**config.mk**
```make
export PLATFORM = ihp-sg13g2
export DESIGN_NAME = vector_order_deser
export DESIGN_NICKNAME = d
export VERILOG_FILES = /design/src/rtl/vector_order_deser.sv
export SDC_FILE = /design/constraint.sdc
export NUM_CORES = 1
export LEC_CHECK = 0
export ABC_CLOCK_PERIOD_IN_PS = 2500
export BUFFER_PORTS_ARGS = -buffer_cell sg13g2_buf_2
export CORE_MARGIN = 22
export CORE_UTILIZATION = 35
export DETAILED_ROUTE_END_ITERATION = 12
export GPL_ROUTABILITY_DRIVEN = 0
export REMOVE_ABC_BUFFERS = 1
export SETUP_SLACK_MARGIN = 0.05
export SYNTH_ARGS = -nofsm -noshare
export SYNTH_HDL_FRONTEND = slang
export SYNTH_SLANG_ARGS = --single-unit
```
**constraint.sdc**
```tcl
create_clock -name clk -period 2.5 [get_ports clk]
set_clock_uncertainty 0.15 [all_clocks]
set_input_delay 0.25 -clock clk [delete_from_list [all_inputs] [get_ports clk]]
set_output_delay 0.25 -clock clk [all_outputs]
set_load 0.005 [all_outputs]
```
**src/rtl/vector_order_deser.sv**
```systemverilog
// Serial-to-parallel word assembler (MSB- or LSB-first per word) feeding a DEPTH-entry output FIFO.
// out_valid rises one cycle after the completing bit; only the completing bit stalls when the FIFO is full.
module vector_order_deser #(
    parameter int WIDTH = 4,
    parameter int DEPTH = 2
) (
    input  logic                         clk,
    input  logic                         rst,
    input  logic                         sin_valid,
    input  logic                         sin_bit,
    output logic                         sin_ready,
    input  logic                         msb_first,
    input  logic                         flush,
    output logic                         out_valid,
    input  logic                         out_ready,
    output logic [WIDTH-1:0]             out_data,
    output logic [$clog2(WIDTH)-1:0]     bit_cnt,
    output logic [$clog2(DEPTH+1)-1:0]   fifo_cnt
);
    localparam int CW = $clog2(WIDTH);
    localparam int FW = $clog2(DEPTH + 1);
    localparam int PW = (DEPTH > 1) ? $clog2(DEPTH) : 1;

    localparam logic [CW-1:0] LAST_BIT = CW'(WIDTH - 1);
    localparam logic [FW-1:0] FULL_CNT = FW'(DEPTH);
    localparam logic [PW-1:0] LAST_PTR = PW'(DEPTH - 1);

    typedef enum logic {S_IDLE, S_COLLECT} state_t;

    state_t             state_q, state_d;
    logic [CW-1:0]      bit_cnt_q, bit_cnt_d;
    logic [WIDTH-1:0]   shreg_q, shreg_d;
    logic               order_q, order_d;
    logic [PW-1:0]      wr_ptr_q, wr_ptr_d;
    logic [PW-1:0]      rd_ptr_q, rd_ptr_d;
    logic [FW-1:0]      cnt_q, cnt_d;
    logic               valid_q, valid_d;
    logic [WIDTH-1:0]   head_q, head_d;
    logic [WIDTH-1:0]   mem_q [DEPTH];

    logic               accept;
    logic               push;
    logic               pop;
    logic               eff_order;
    logic [CW-1:0]      pos;
    logic [WIDTH-1:0]   word;

    function automatic logic [PW-1:0] ptr_inc(input logic [PW-1:0] p);
        return (p == LAST_PTR) ? '0 : p + PW'(1);
    endfunction

    always_comb begin
        sin_ready = !((bit_cnt_q == LAST_BIT) && (cnt_q == FULL_CNT)) && !flush;
        accept    = sin_valid && sin_ready;
        push      = accept && (bit_cnt_q == LAST_BIT);
        pop       = valid_q && out_ready;
        // The order is only open to change on the first bit of a word.
        eff_order = (state_q == S_IDLE) ? msb_first : order_q;
        pos       = eff_order ? (LAST_BIT - bit_cnt_q) : bit_cnt_q;
        word      = shreg_q;
        word[pos] = sin_bit;
    end

    always_comb begin
        state_d   = state_q;
        bit_cnt_d = bit_cnt_q;
        shreg_d   = shreg_q;
        order_d   = order_q;
        if (flush) begin
            state_d   = S_IDLE;
            bit_cnt_d = '0;
            shreg_d   = '0;
        end else if (accept) begin
            order_d = eff_order;
            if (push) begin
                state_d   = S_IDLE;
                bit_cnt_d = '0;
                shreg_d   = '0;
            end else begin
                state_d   = S_COLLECT;
                bit_cnt_d = bit_cnt_q + CW'(1);
                shreg_d   = word;
            end
        end
    end

    always_comb begin
        wr_ptr_d = push ? ptr_inc(wr_ptr_q) : wr_ptr_q;
        rd_ptr_d = pop  ? ptr_inc(rd_ptr_q) : rd_ptr_q;
        cnt_d    = cnt_q;
        if (push && !pop) begin
            cnt_d = cnt_q + FW'(1);
        end else if (pop && !push) begin
            cnt_d = cnt_q - FW'(1);
        end
        valid_d = (cnt_d != '0);
        head_d  = head_q;
        // Head is registered so out_data keeps the last word once the FIFO drains.
        if (cnt_d != '0) begin
            head_d = (push && (rd_ptr_d == wr_ptr_q)) ? word : mem_q[rd_ptr_d];
        end
    end

    always_ff @(posedge clk or posedge rst) begin
        if (rst) begin
            state_q   <= S_IDLE;
            bit_cnt_q <= '0;
            shreg_q   <= '0;
            order_q   <= 1'b1;
            wr_ptr_q  <= '0;
            rd_ptr_q  <= '0;
            cnt_q     <= '0;
            valid_q   <= 1'b0;
            head_q    <= '0;
            for (int i = 0; i < DEPTH; i++) begin
                mem_q[i] <= '0;
            end
        end else begin
            state_q   <= state_d;
            bit_cnt_q <= bit_cnt_d;
            shreg_q   <= shreg_d;
            order_q   <= order_d;
            wr_ptr_q  <= wr_ptr_d;
            rd_ptr_q  <= rd_ptr_d;
            cnt_q     <= cnt_d;
            valid_q   <= valid_d;
            head_q    <= head_d;
            if (push) begin
                mem_q[wr_ptr_q] <= word;
            end
        end
    end

    assign out_valid = valid_q;
    assign out_data  = head_q;
    assign bit_cnt   = bit_cnt_q;
    assign fifo_cnt  = cnt_q;

endmodule
```
Word level (Yosys, flattened, before mapping)
Cells that the tools add are included.
{ "totals": {"regBits": 25, "latch_bits": 0, "ramBits": 0, "rom_bits": 0, "inputBits": 7, "out_inout_bits": 10, "word_cells": 71, "n_memories": 0} }
{ "classes": {"n_addsub": 6, "n_mul": 0, "div_mod_pow": 0, "order_cmp": 5, "eq_ne": 3, "shifts": 0, "muxes": 26, "bitwise_logic": 3, "n_reduce_logical": 17} }
{ "ops": {"columns": ["operator", "n"], "rows": [
  ["4-bit two-way mux", 8],
  ["2-bit two-way mux", 6],
  ["1-bit logical AND", 10],
  ["8-bit bitwise mux", 1],
  ["1-bit two-way mux", 8],
  ["2-bit by 1-bit adder with 2-bit output, second input constant", 2],
  ["4-bit bitwise mux", 1],
  ["4-bit demux with 1-bit select", 1],
  ["2-bit == test, second input constant", 2],
  ["2-bit greater-or-equal comparator, second input constant", 2],
  ["1-bit zero test", 4],
  ["1-bit NOT with 2-bit output", 2],
  ["2-bit nonzero test", 2],
  ["2-bit by 3-bit < comparator with 1-bit output, second input constant", 1],
  ["1-bit adder, second input constant", 2],
  ["1-bit demux with 2-bit select", 1],
  ["2-bit by 1-bit greater-or-equal comparator with 1-bit output, second input constant", 1],
  ["2-bit by 1-bit < comparator with 1-bit output, second input constant", 1],
  ["2-bit AND reduction", 1],
  ["2-bit by 1-bit subtractor with 2-bit output, second input constant", 1],
  ["2-bit subtractor, first input constant", 1],
  ["1-bit == test", 1],
  ["1-bit NOT", 1]
]} }

Depth between registers and ports, before layout
Gate-level depths: netlist (run 1).
{ "logic_depth": {"word_depth": 11, "ltp_mapped": 6, "ltp_nobuf": 5} }

Least setup slack after synthesis (run 1)
OpenSTA, ideal clock, no wires.
{ "synth_timing": {"path_type": "in2reg", "from": "input out_ready", "to": "register head_q[1], in the netlist out_data[1]", "setup_ps": 117, "arrival_time_ps": 1069, "t_required_ps": 2233, "slack_ps": 1165, "path_stages": 5, "n_path_buf": 0, "cell_sequence": "nand2_2 -> xnor2_1 -> mux2_2 -> a221oi_1 -> a21o_1"} }
{ "synth_via": {"elab_chain_cells": 7, "elab_cells_between_ends": 15, "classes_between": "eq/ne (1); mux (7); bitwise (1); reduce/logical (6)"} }
{ "synth_rtl": {"columns": ["element", "line_no", "text"], "rows": [
  ["start: declaration", "15", "input logic out_ready,"],
  ["1-bit logical AND (*)", "56", "pop = valid_q && out_ready;"],
  ["1-bit two-way mux (*)", "89", "rd_ptr_d = pop ? ptr_inc(rd_ptr_q) : rd_ptr_q;"],
  ["net rd_ptr_d", "35", "logic [PW-1:0] rd_ptr_q, rd_ptr_d;"],
  ["1-bit NOT with 2-bit output (implied by the code)", "100", "head_d = (push && (rd_ptr_d == wr_ptr_q)) ? word : mem_q[rd_ptr_d];"],
  ["4-bit two-way mux (implied by the code) (3 in series)", "100", null],
  ["4-bit two-way mux (*)", "100", null],
  ["end signal: assignment", "114", "head_q <= '0;"],
  ["end signal: assignment", "127", "head_q <= head_d;"],
  ["end: declaration", "38", "logic [WIDTH-1:0] head_q, head_d;"]
]} }
Mark *: on every way through the listed nets, which the timed path passes. The rest lies on a longest branch. The select of a mux whose other input is x is not followed.
A chain may end at the register's enable or synchronous reset.

Worst setup path in the final report (run 1)
{ "layout_timing": {"from": "register bit_cnt_q[0], in the netlist bit_cnt[0]", "to": "register head_q[1], in the netlist out_data[1]"} }
{ "layout_via": {"elab_chain_cells": 11, "elab_cells_between_ends": 22, "classes_between": "add/sub (1); order compare (2); eq/ne (1); mux (7); reduce/logical (11)"} }
{ "layout_rtl": {"columns": ["element", "line_no", "text"], "rows": [
  ["start: declaration", "31", "logic [CW-1:0] bit_cnt_q, bit_cnt_d;"],
  ["start signal: assignment", "120", "bit_cnt_q <= bit_cnt_d;"],
  ["parallel branches: the longest is 11 deep, another holds 2-bit by 3-bit < comparator with 1-bit output", null, null]
]} }
Several ways; the timed one is not identified.

==> results of run 1 <==
-- critical path, stage by stage (launching register included) --
cell             delay, ps
sg13g2_dfrbpq_1        250
sg13g2_buf_1           160
sg13g2_nand2_2         120
sg13g2_nor3_2          180
sg13g2_xnor2_1         220
sg13g2_a221oi_1        200
sg13g2_a21o_1          130
-- synth_stat cells, types with 2 or more instances --
| cell type | n |
|---|---|
| sg13g2_a21o_1 | 7 |
| sg13g2_a21oi_1 | 15 |
| sg13g2_a221oi_1 | 7 |
| sg13g2_a22oi_1 | 2 |
| sg13g2_and2_1 | 5 |
| sg13g2_and3_1 | 3 |
| sg13g2_dfrbpq_1 | 25 |
| sg13g2_inv_1 | 13 |
| sg13g2_mux2_1 | 8 |
| sg13g2_mux2_2 | 7 |
| sg13g2_nand2_1 | 12 |
| sg13g2_nand2_2 | 2 |
| sg13g2_nand2b_1 | 4 |
| sg13g2_nand3_1 | 7 |
| sg13g2_nor2_1 | 9 |
| sg13g2_nor2b_1 | 2 |
| sg13g2_nor2b_2 | 3 |
| sg13g2_nor3_1 | 5 |
| sg13g2_nor3_2 | 2 |
| sg13g2_nor4_1 | 7 |
| sg13g2_o21ai_1 | 9 |
| sg13g2_or2_1 | 2 |
| sg13g2_xnor2_1 | 6 |
-- cell type report --
type                       count  area share (%)
inverter                      13           2.323
clock buffer                   5           2.382
multi-input combinational    129           47.65
timing repair buffer          25           6.909
sequential                    25           40.20
clock inverter                 3          0.5360
-- through the flow --
stage	power [mW]	utilization [%]
floorplan	0.9040	-
global placement	0.9887	38.31
detailed placement	0.9941	38.31
CTS	1.166	39.46
global route	1.219	39.46
finish	1.156	39.46
-- layout by cell type, fill, tap and decap left out --
| cell | instances |
|---|---|
| sg13g2_dfrbpq_1 | 25 |
| sg13g2_inv_1 | 16 |
| sg13g2_buf_2 | 16 |
| sg13g2_a21oi_1 | 15 |
| sg13g2_nand2_1 | 12 |
| sg13g2_nor2_1 | 9 |
| sg13g2_o21ai_1 | 9 |
| sg13g2_buf_1 | 9 |
| sg13g2_mux2_1 | 8 |
| sg13g2_nand3_1 | 7 |
| sg13g2_nor4_1 | 7 |
| sg13g2_a221oi_1 | 7 |
| sg13g2_mux2_2 | 7 |
| sg13g2_a21o_1 | 7 |
| sg13g2_xnor2_1 | 6 |
| sg13g2_nor3_1 | 5 |
| sg13g2_and2_1 | 5 |
| sg13g2_buf_4 | 5 |
| sg13g2_nand2b_1 | 4 |
| sg13g2_nor2b_2 | 3 |
| sg13g2_and3_1 | 3 |
| sg13g2_nor2b_1 | 2 |
| sg13g2_nand2_2 | 2 |
| sg13g2_nor3_2 | 2 |
| sg13g2_a22oi_1 | 2 |
| sg13g2_or2_1 | 2 |
| sg13g2_nand2b_2 | 1 |
| sg13g2_nand3b_1 | 1 |
| sg13g2_and2_2 | 1 |
| sg13g2_or3_2 | 1 |
| sg13g2_nand4_1 | 1 |
-- sequential cells by signal, indices dropped and copies added (netlist names) --
signal and cells:
mem_q 8, out_data 4, shreg_q 4, bit_cnt 2
fifo_cnt 2, order_q 1, out_valid 1, rd_ptr_q 1
state_q 1, wr_ptr_q 1
-- worst paths after layout --
path / cells past startpoint / to / slack, ps
max: 6 / out_data[1] / 980
min: 2 / bit_cnt[1] / 50
max reg2reg: 6 / out_data[1] / 980
min reg2reg: 2 / out_data[2] / 130
max in group asynchronous: 3 / fifo_cnt[0] / 1690
min in group asynchronous: 2 / shreg_q[1] / 210
-- logic make-up (layout without fill, tap and decap cells) --
family | count (synthesis) | in the layout | share of synthesized area [%]
AO/OA/AOI/OAI | 40 | 40 | 15.43
XOR/XNOR | 6 | 6 | 3.125
buffers and inverters | 16 | 46 | 3.971
flip-flops | 25 | 25 | 43.95
multiplexers | 15 | 15 | 10.22
AND/OR/NAND/NOR | 68 | 68 | 23.31
-- power groups by stage --
stage | sequential, mW | combinational (mW) | clock [mW]
finish | 0.692 | 0.291 | 0.172
global route | 0.702 | 0.326 | 0.191
CTS | 0.693 | 0.296 | 0.178
detailed placement | 0.701 | 0.293 | 0
global placement | 0.699 | 0.290 | 0
floorplan | 0.694 | 0.210 | 0
-- routing by layer --
| metal | vias to the layer above | global-route usage [%] | wire length, um |
|---|---|---|---|
| Metal3 | 14 | 7.076 | 2497 |
| Metal5 | - | 0 | 12 |
| Metal2 | 601 | 9.720 | 2435 |
| Metal1 | 688 | - | - |
| Metal4 | 3 | 0 | 85 |
==> results.md, run 1 <==
- The leftover overflow at the end of global routing is 0.
- The max-cap check violation count is 0.
- The post-synthesis sequential element count is 25.
- The kind of start point of the critical path is a register.
- The number of max-fanout violations in the final report is 0.
- The kind of capture point of the worst setup path is a register.
- The routed length per instance is 25.15 um.
- The post-layout instance count excluding filler cells is 200.
- The final instance area is 0.003046 mm^2.
- The number of top-level pins is 17.
- The total negative slack for setup checks is 0 ps.
- After synthesis, flip-flops and latches occupy 43.95% of the total area.
- In this run the vertical extent of the chip is 133.2 um.
- The flow ran to the end, and the final reports show no timing, DRC or antenna violations.
- In this run the worst path has a maximum fanout of 7.
- Summing all flip-flop and latch instances after layout gives 0.001225 mm^2.
- The worst path needs 1517 ps of the cycle, external delays included.
- Net switching is 24.35% of the power.
- Synthesis instantiated 31 different standard cells from the library.
- The root buffer cell is sg13g2_buf_4.
- The proportion of power drawn by combinational gates is 25.2%.
- The fraction of the cycle the final worst path needs is 60.68%.
- The power density over the cells is 379.4 mW/mm^2.
- The via count of the first global-routing pass is 1,335.
- The area of the core is 0.007720 mm^2.
- The final hold violation count is 0.
- The most frequently used flop master after synthesis is sg13g2_dfrbpq_1.
- The area occupied by multi-input gates is 0.001452 mm^2.
- The worst IR drop on VDD is 0.002673 V.
- Of the cells placed in the final design, the portion with a size suffix greater than 1 is 19.00%.
- The number of diodes added for antenna fixing is 0.
- The die area is 0.01775 mm^2.
- The number of instances in the placed design is 192.
- Counting the buffers created by CTS gives 5.
- The starting utilization of the core area is 36.10%.
- The post-CTS repair timing setup buffer count is 0.
- The data arrival time at the worst-slack endpoint is 1450 ps.
- Hold repair after CTS inserted 0 buffers.
- The required time of the worst setup path is 2430 ps.
- After layout, the worst setup slack is 983.0 ps.
- In this run the power spent charging and discharging nets is 0.2815 mW.
- After detailed placement, the total cell area comes to 0.002957 mm^2.
- The fraction of power consumed by the clock network is 14.9%.
- Of all cell types, the one taking the most synthesized area is sg13g2_dfrbpq_1.
- The via count of the routed design is 1,306.
- Input and output buffers added on the ports amount to 16.
- The worst setup path is of the reg -> reg kind.
- The detailed router finished its first iteration with 72 violations.
- The worst hold path startpoint is flush.
- The fmax is 0.6592 GHz.
- The final net count is 206.
- The most critical setup path has its startpoint at bit_cnt[0].
- The post-synthesis instance area is 0.002787 mm^2.
- The clock input transition at the sequential cells of the worst setup and hold paths is 50 ps.
- Global routing used 4.123% of the available tracks across all layers.
- The top cell type by area accounts for 43.95% of the synthesized area.
- After clock tree synthesis, the repair step resized 0 gates.
- The H-tree was split into 2 levels.
- The wire-length estimate of the detail-placed layout is 3889 um.
- Counting every sink on the clock net gives 25.
- In the routed layout, each cell is associated on average with a via count of 6.530.
- Setup violations remaining at the end of the flow were counted as 0.
- The count of nets left with antenna violations once routing finished came out at 0.
- At the placement stage, the worst setup path has a slack of 970.8 ps.
- The sequential fraction of design power is 59.9%.
- The internal portion of total power is 0.8741 mW.
- The number of pins with negative max-slew slack in the final report is 0.
- Setup repair after global routing left no endpoint under its margin.
- The worst hold path belongs to the class in -> reg.
- For this run, the number of Yosys warnings is 1.
- The routed wire length is 5030 um.
- The floorplan step set the die width to 133.2 um.
- The reg-to-reg critical path startpoint is bit_cnt[0].
- The mean post-synth cell area is 16.39 um^2.
- The flow inserted 0 tap cells.
- The residual DRC count is 0.
- TritonCTS built the clock tree.
- The cell leakage power is 299.9 nW.
- After filler insertion, the fill cell instance count of the layout stands at 510.
- The maximum count of clock buffers along a single path is 2.
- The number of antenna violations at the first check in global routing is 0.
- The clock latency at the later pin of the worst-skew pair is 200 ps.
- The cell row count is 23.
- Across all hold checks on the routed design, the worst slack comes to 53.23 ps.
- The slew of the pin with the lowest slew margin is 353.7 ps.
- From synthesis to final layout, the design area changed by 9.310%.
- The number of iterations in the first detailed-routing pass is 4.
- The pin count of the biggest net entering global routing is 9.
- Yosys attributes the largest share of cell area to sg13g2_dfrbpq_1 (44%), sg13g2_mux2_1 (5.2%), sg13g2_mux2_2 (5.0%), sg13g2_a21oi_1 (4.9%), sg13g2_a221oi_1 (3.6%).
- The number of instances in the synthesized netlist is 170.
- The worst pin sits at a relative slew slack of 85.90%.
- The global-route wire length before repair is 8229 um.
Note: power is estimated with default switching activity, not from simulation.
==> inputs of run 2 (changes only) <==
Settings changed: ABC_CLOCK_PERIOD_IN_PS 2500 to 1600.
Clock period 2.5 ns to 1.6 ns, I/O delays scaled along.
==> results.md, run 2 (same netlist as run 1, synthesis figures left out) <==
- The cell leakage power is 300.5 nW.
- The maximum count of clock buffers along a single path is 2.
- The normalized max-slew margin is 85.87%.
- The number of iterations in the first detailed-routing pass is 4.
- The setup path with the least slack is of type reg -> reg.
- The worst setup slack for register-to-register paths is 150 ps.
- The tap cell count is 0.
- The top cell types in the final layout, fill and taps aside, are sg13g2_dfrbpq_1 (25), sg13g2_inv_1 (16), sg13g2_buf_2 (16), sg13g2_a21oi_1 (15), sg13g2_nand2_1 (12).
- From synthesis to final layout, the design area changed by 10.42%.
- The flow ran to the end, and the final reports show no timing, DRC or antenna violations.
- Timing would allow up to 0.6903 GHz.
- Buffers added to address setup during post-CTS repair amount to 0.
- The count of filler cells inserted in the layout is 501.
- The starting utilization of the core area is 36.10%.
- The TritonCTS clock tree is done.
- Detailed placement ended at an HPWL of 3967 um.
- 17 I/O pins were placed.
- The die height is 133.2 um.
- Once the clock tree was built, the resizer swapped 0 gates to a different size.
- The max-cap check violation count is 0.
- The worst-case IR drop observed on VDD is 0.004510 V.
- For this design the ratio of total power to cell area is 590.7 mW/mm^2.
- During placement, the flow inserted port buffers numbering 16.
- The kind of path behind the tightest hold check is in -> reg.
- At the pin with the least slew margin, the transition time is 354.3 ps.
- The die covers 0.01775 mm^2.
- The area of the core is 0.007720 mm^2.
- The data arrival time at the worst-slack endpoint is 1380 ps.
- At the worst endpoint, the required time is 1530 ps.
- In this run the critical register-to-register path is captured at out_data[3].
- The worst hold path cell count is 3.
- The register with the most flip-flops in the layout has 8 of them.
- The clock net in this run drives a total of 25 sinks.
- The register with the highest flop count is mem_q.
- Setup repair after global routing left no endpoint under its margin.
- In this run the critical register-to-register path is launched from out_valid.
- The worst-case reg-to-reg path depth is 5.
- After detailed routing, the average wire length per cell comes to 24.94 um.
- The first global-routing pass estimated 8179 um of wire.
- For hold timing, the worst endpoint is bit_cnt[0].
- The residual DRC count is 0.
- STA classifies the critical path startpoint as a register.
- The final instance area is 0.003077 mm^2.
- The final hold violation count is 0.
- The clock latency at the later pin of the worst-skew pair is 200 ps.
- Clock-pin slew was measured on the worst setup and hold paths at 50 ps.
- The most frequent standard cell in the layout excluding fill and tap cells is sg13g2_dfrbpq_1.
- STA classifies the critical path endpoint as a register.
- Setup violations remaining at the end of the flow were counted as 0.
- Once detail routing completed, the nets flagged for antenna violations numbered 0.
- The standard cell area after detailed placement is 0.002972 mm^2.
- The fraction of the cycle the final worst path needs is 90.55%.
- The total negative slack for setup checks is 0 ps.
- The horizontal die dimension is 133.2 um.
- Of the cells placed in the final design, the portion with a size suffix greater than 1 is 18.72%.
- Clock tree synthesis selected as its root buffer the cell sg13g2_buf_4.
- The number of antenna violations at the first check in global routing was 0.
- The routed wire length is 5063 um.
- The number of max-fanout violations in the final report is 0.
- The via count of the first global-routing pass came to 1,343.
- After floorplanning, the core was divided into 23 placement rows.
- In the global route stage, overall resource usage came out at 4.094%.
- The worst hold path begins at sin_valid.
- Along the worst path, the maximum fanout reaches 7.
- Entering global routing, the biggest net connects 9 pins.
- The leftover overflow at the end of global routing is 0.
- The repair_antennas step left the layout with diodes totalling 0.
- The number of H-tree branching levels is 2.
- The number of buffers inserted during clock tree synthesis is 5.
- The via-per-instance ratio is 6.635.
- For this run, the post-layout net count is 209.
- The violation count after the first detailed-routing iteration is 73.
- The via count of the routed design is 1,347.
- The number of pins with negative max-slew slack in the final report is 0.
- The final critical delay including setup and external delays is 1449 ps.
run 2: cell types whose count changed in the layout (fill, tap and decap cells not counted), sizes merged:
| cell | previous run | this run |
|---|---|---|
| dlygate4sd3 | 0 | 1 |
| buf | 30 | 32 |
run 2: critical path: stages, from the launching register on:
cell	delay, ps
sg13g2_dfrbpq_1	200
sg13g2_nand2_2	90
sg13g2_xnor2_1	310
sg13g2_mux2_2	290
sg13g2_a221oi_1	140
sg13g2_a21o_1	130
run 2: where the power goes:
part / switching [mW] / internal, mW
sequential: 0.0711 / 1.01
clock: 0.146 / 0.121
combinational: 0.228 / 0.240
total: 0.445 / 1.37
run 2: final cells by class:
type	instances	area (um^2)	area share (%)
Inverter	13	70.76	2.300
Clock inverter	3	16.33	0.5307
Sequential cell	25	1225	39.80
Clock buffer	5	72.58	2.358
Multi-Input combinational cell	129	1452	47.17
Timing Repair Buffer	28	241.3	7.842
run 2: worst max path at each step:
stage / slack [ps] / start / to / cells after the start
after global placement: 190 / out_ready / out_data[3] / 6
final: 150 / out_valid / out_data[3] / 5
after CTS: 150 / out_valid / out_data[1] / 5
after detailed placement: 140 / out_ready / out_data[1] / 6
after floorplan: 260 / bit_cnt[0] / out_data[1] / 5
after global routing: 90 / out_valid / out_data[1] / 5
run 2: through the flow:
| stage | setup WS (ps) | cells | hold WS [ps] | power, mW | util (%) |
|---|---|---|---|---|---|
| 4_1_cts | 151.3 | 203 | 27.32 | 1.831 | 39.86 |
| 3_5_place_dp | 144.9 | 194 | 126.5 | 1.561 | 38.50 |
| 6_report | 151.3 | 203 | 34.47 | 1.818 | 39.86 |
| 5_1_grt | 86.48 | 203 | 30.00 | 1.912 | 39.86 |
| 2_1_floorplan | 259.8 | 167 | 65.85 | 1.413 | - |
| 3_3_place_gp | 189.5 | 194 | 125.0 | 1.556 | 38.50 |
run 2: layer usage:
layer   GRT usage [%]  vias to the layer above  routed length [um]
Metal3          6.995                       29                2482
Metal4              0                        0                 143
Metal5              0                        -                   0
Metal1              -                      696                   -
Metal2          9.694                      622                2437
run 2: repair_timing:
| item | in CTS | in global routing |
|---|---|---|
| endpoints found under the hold margin | 1 | 0 |
| hold buffers | 1 | 0 |
| setup endpoints to repair | 0 | 0 |
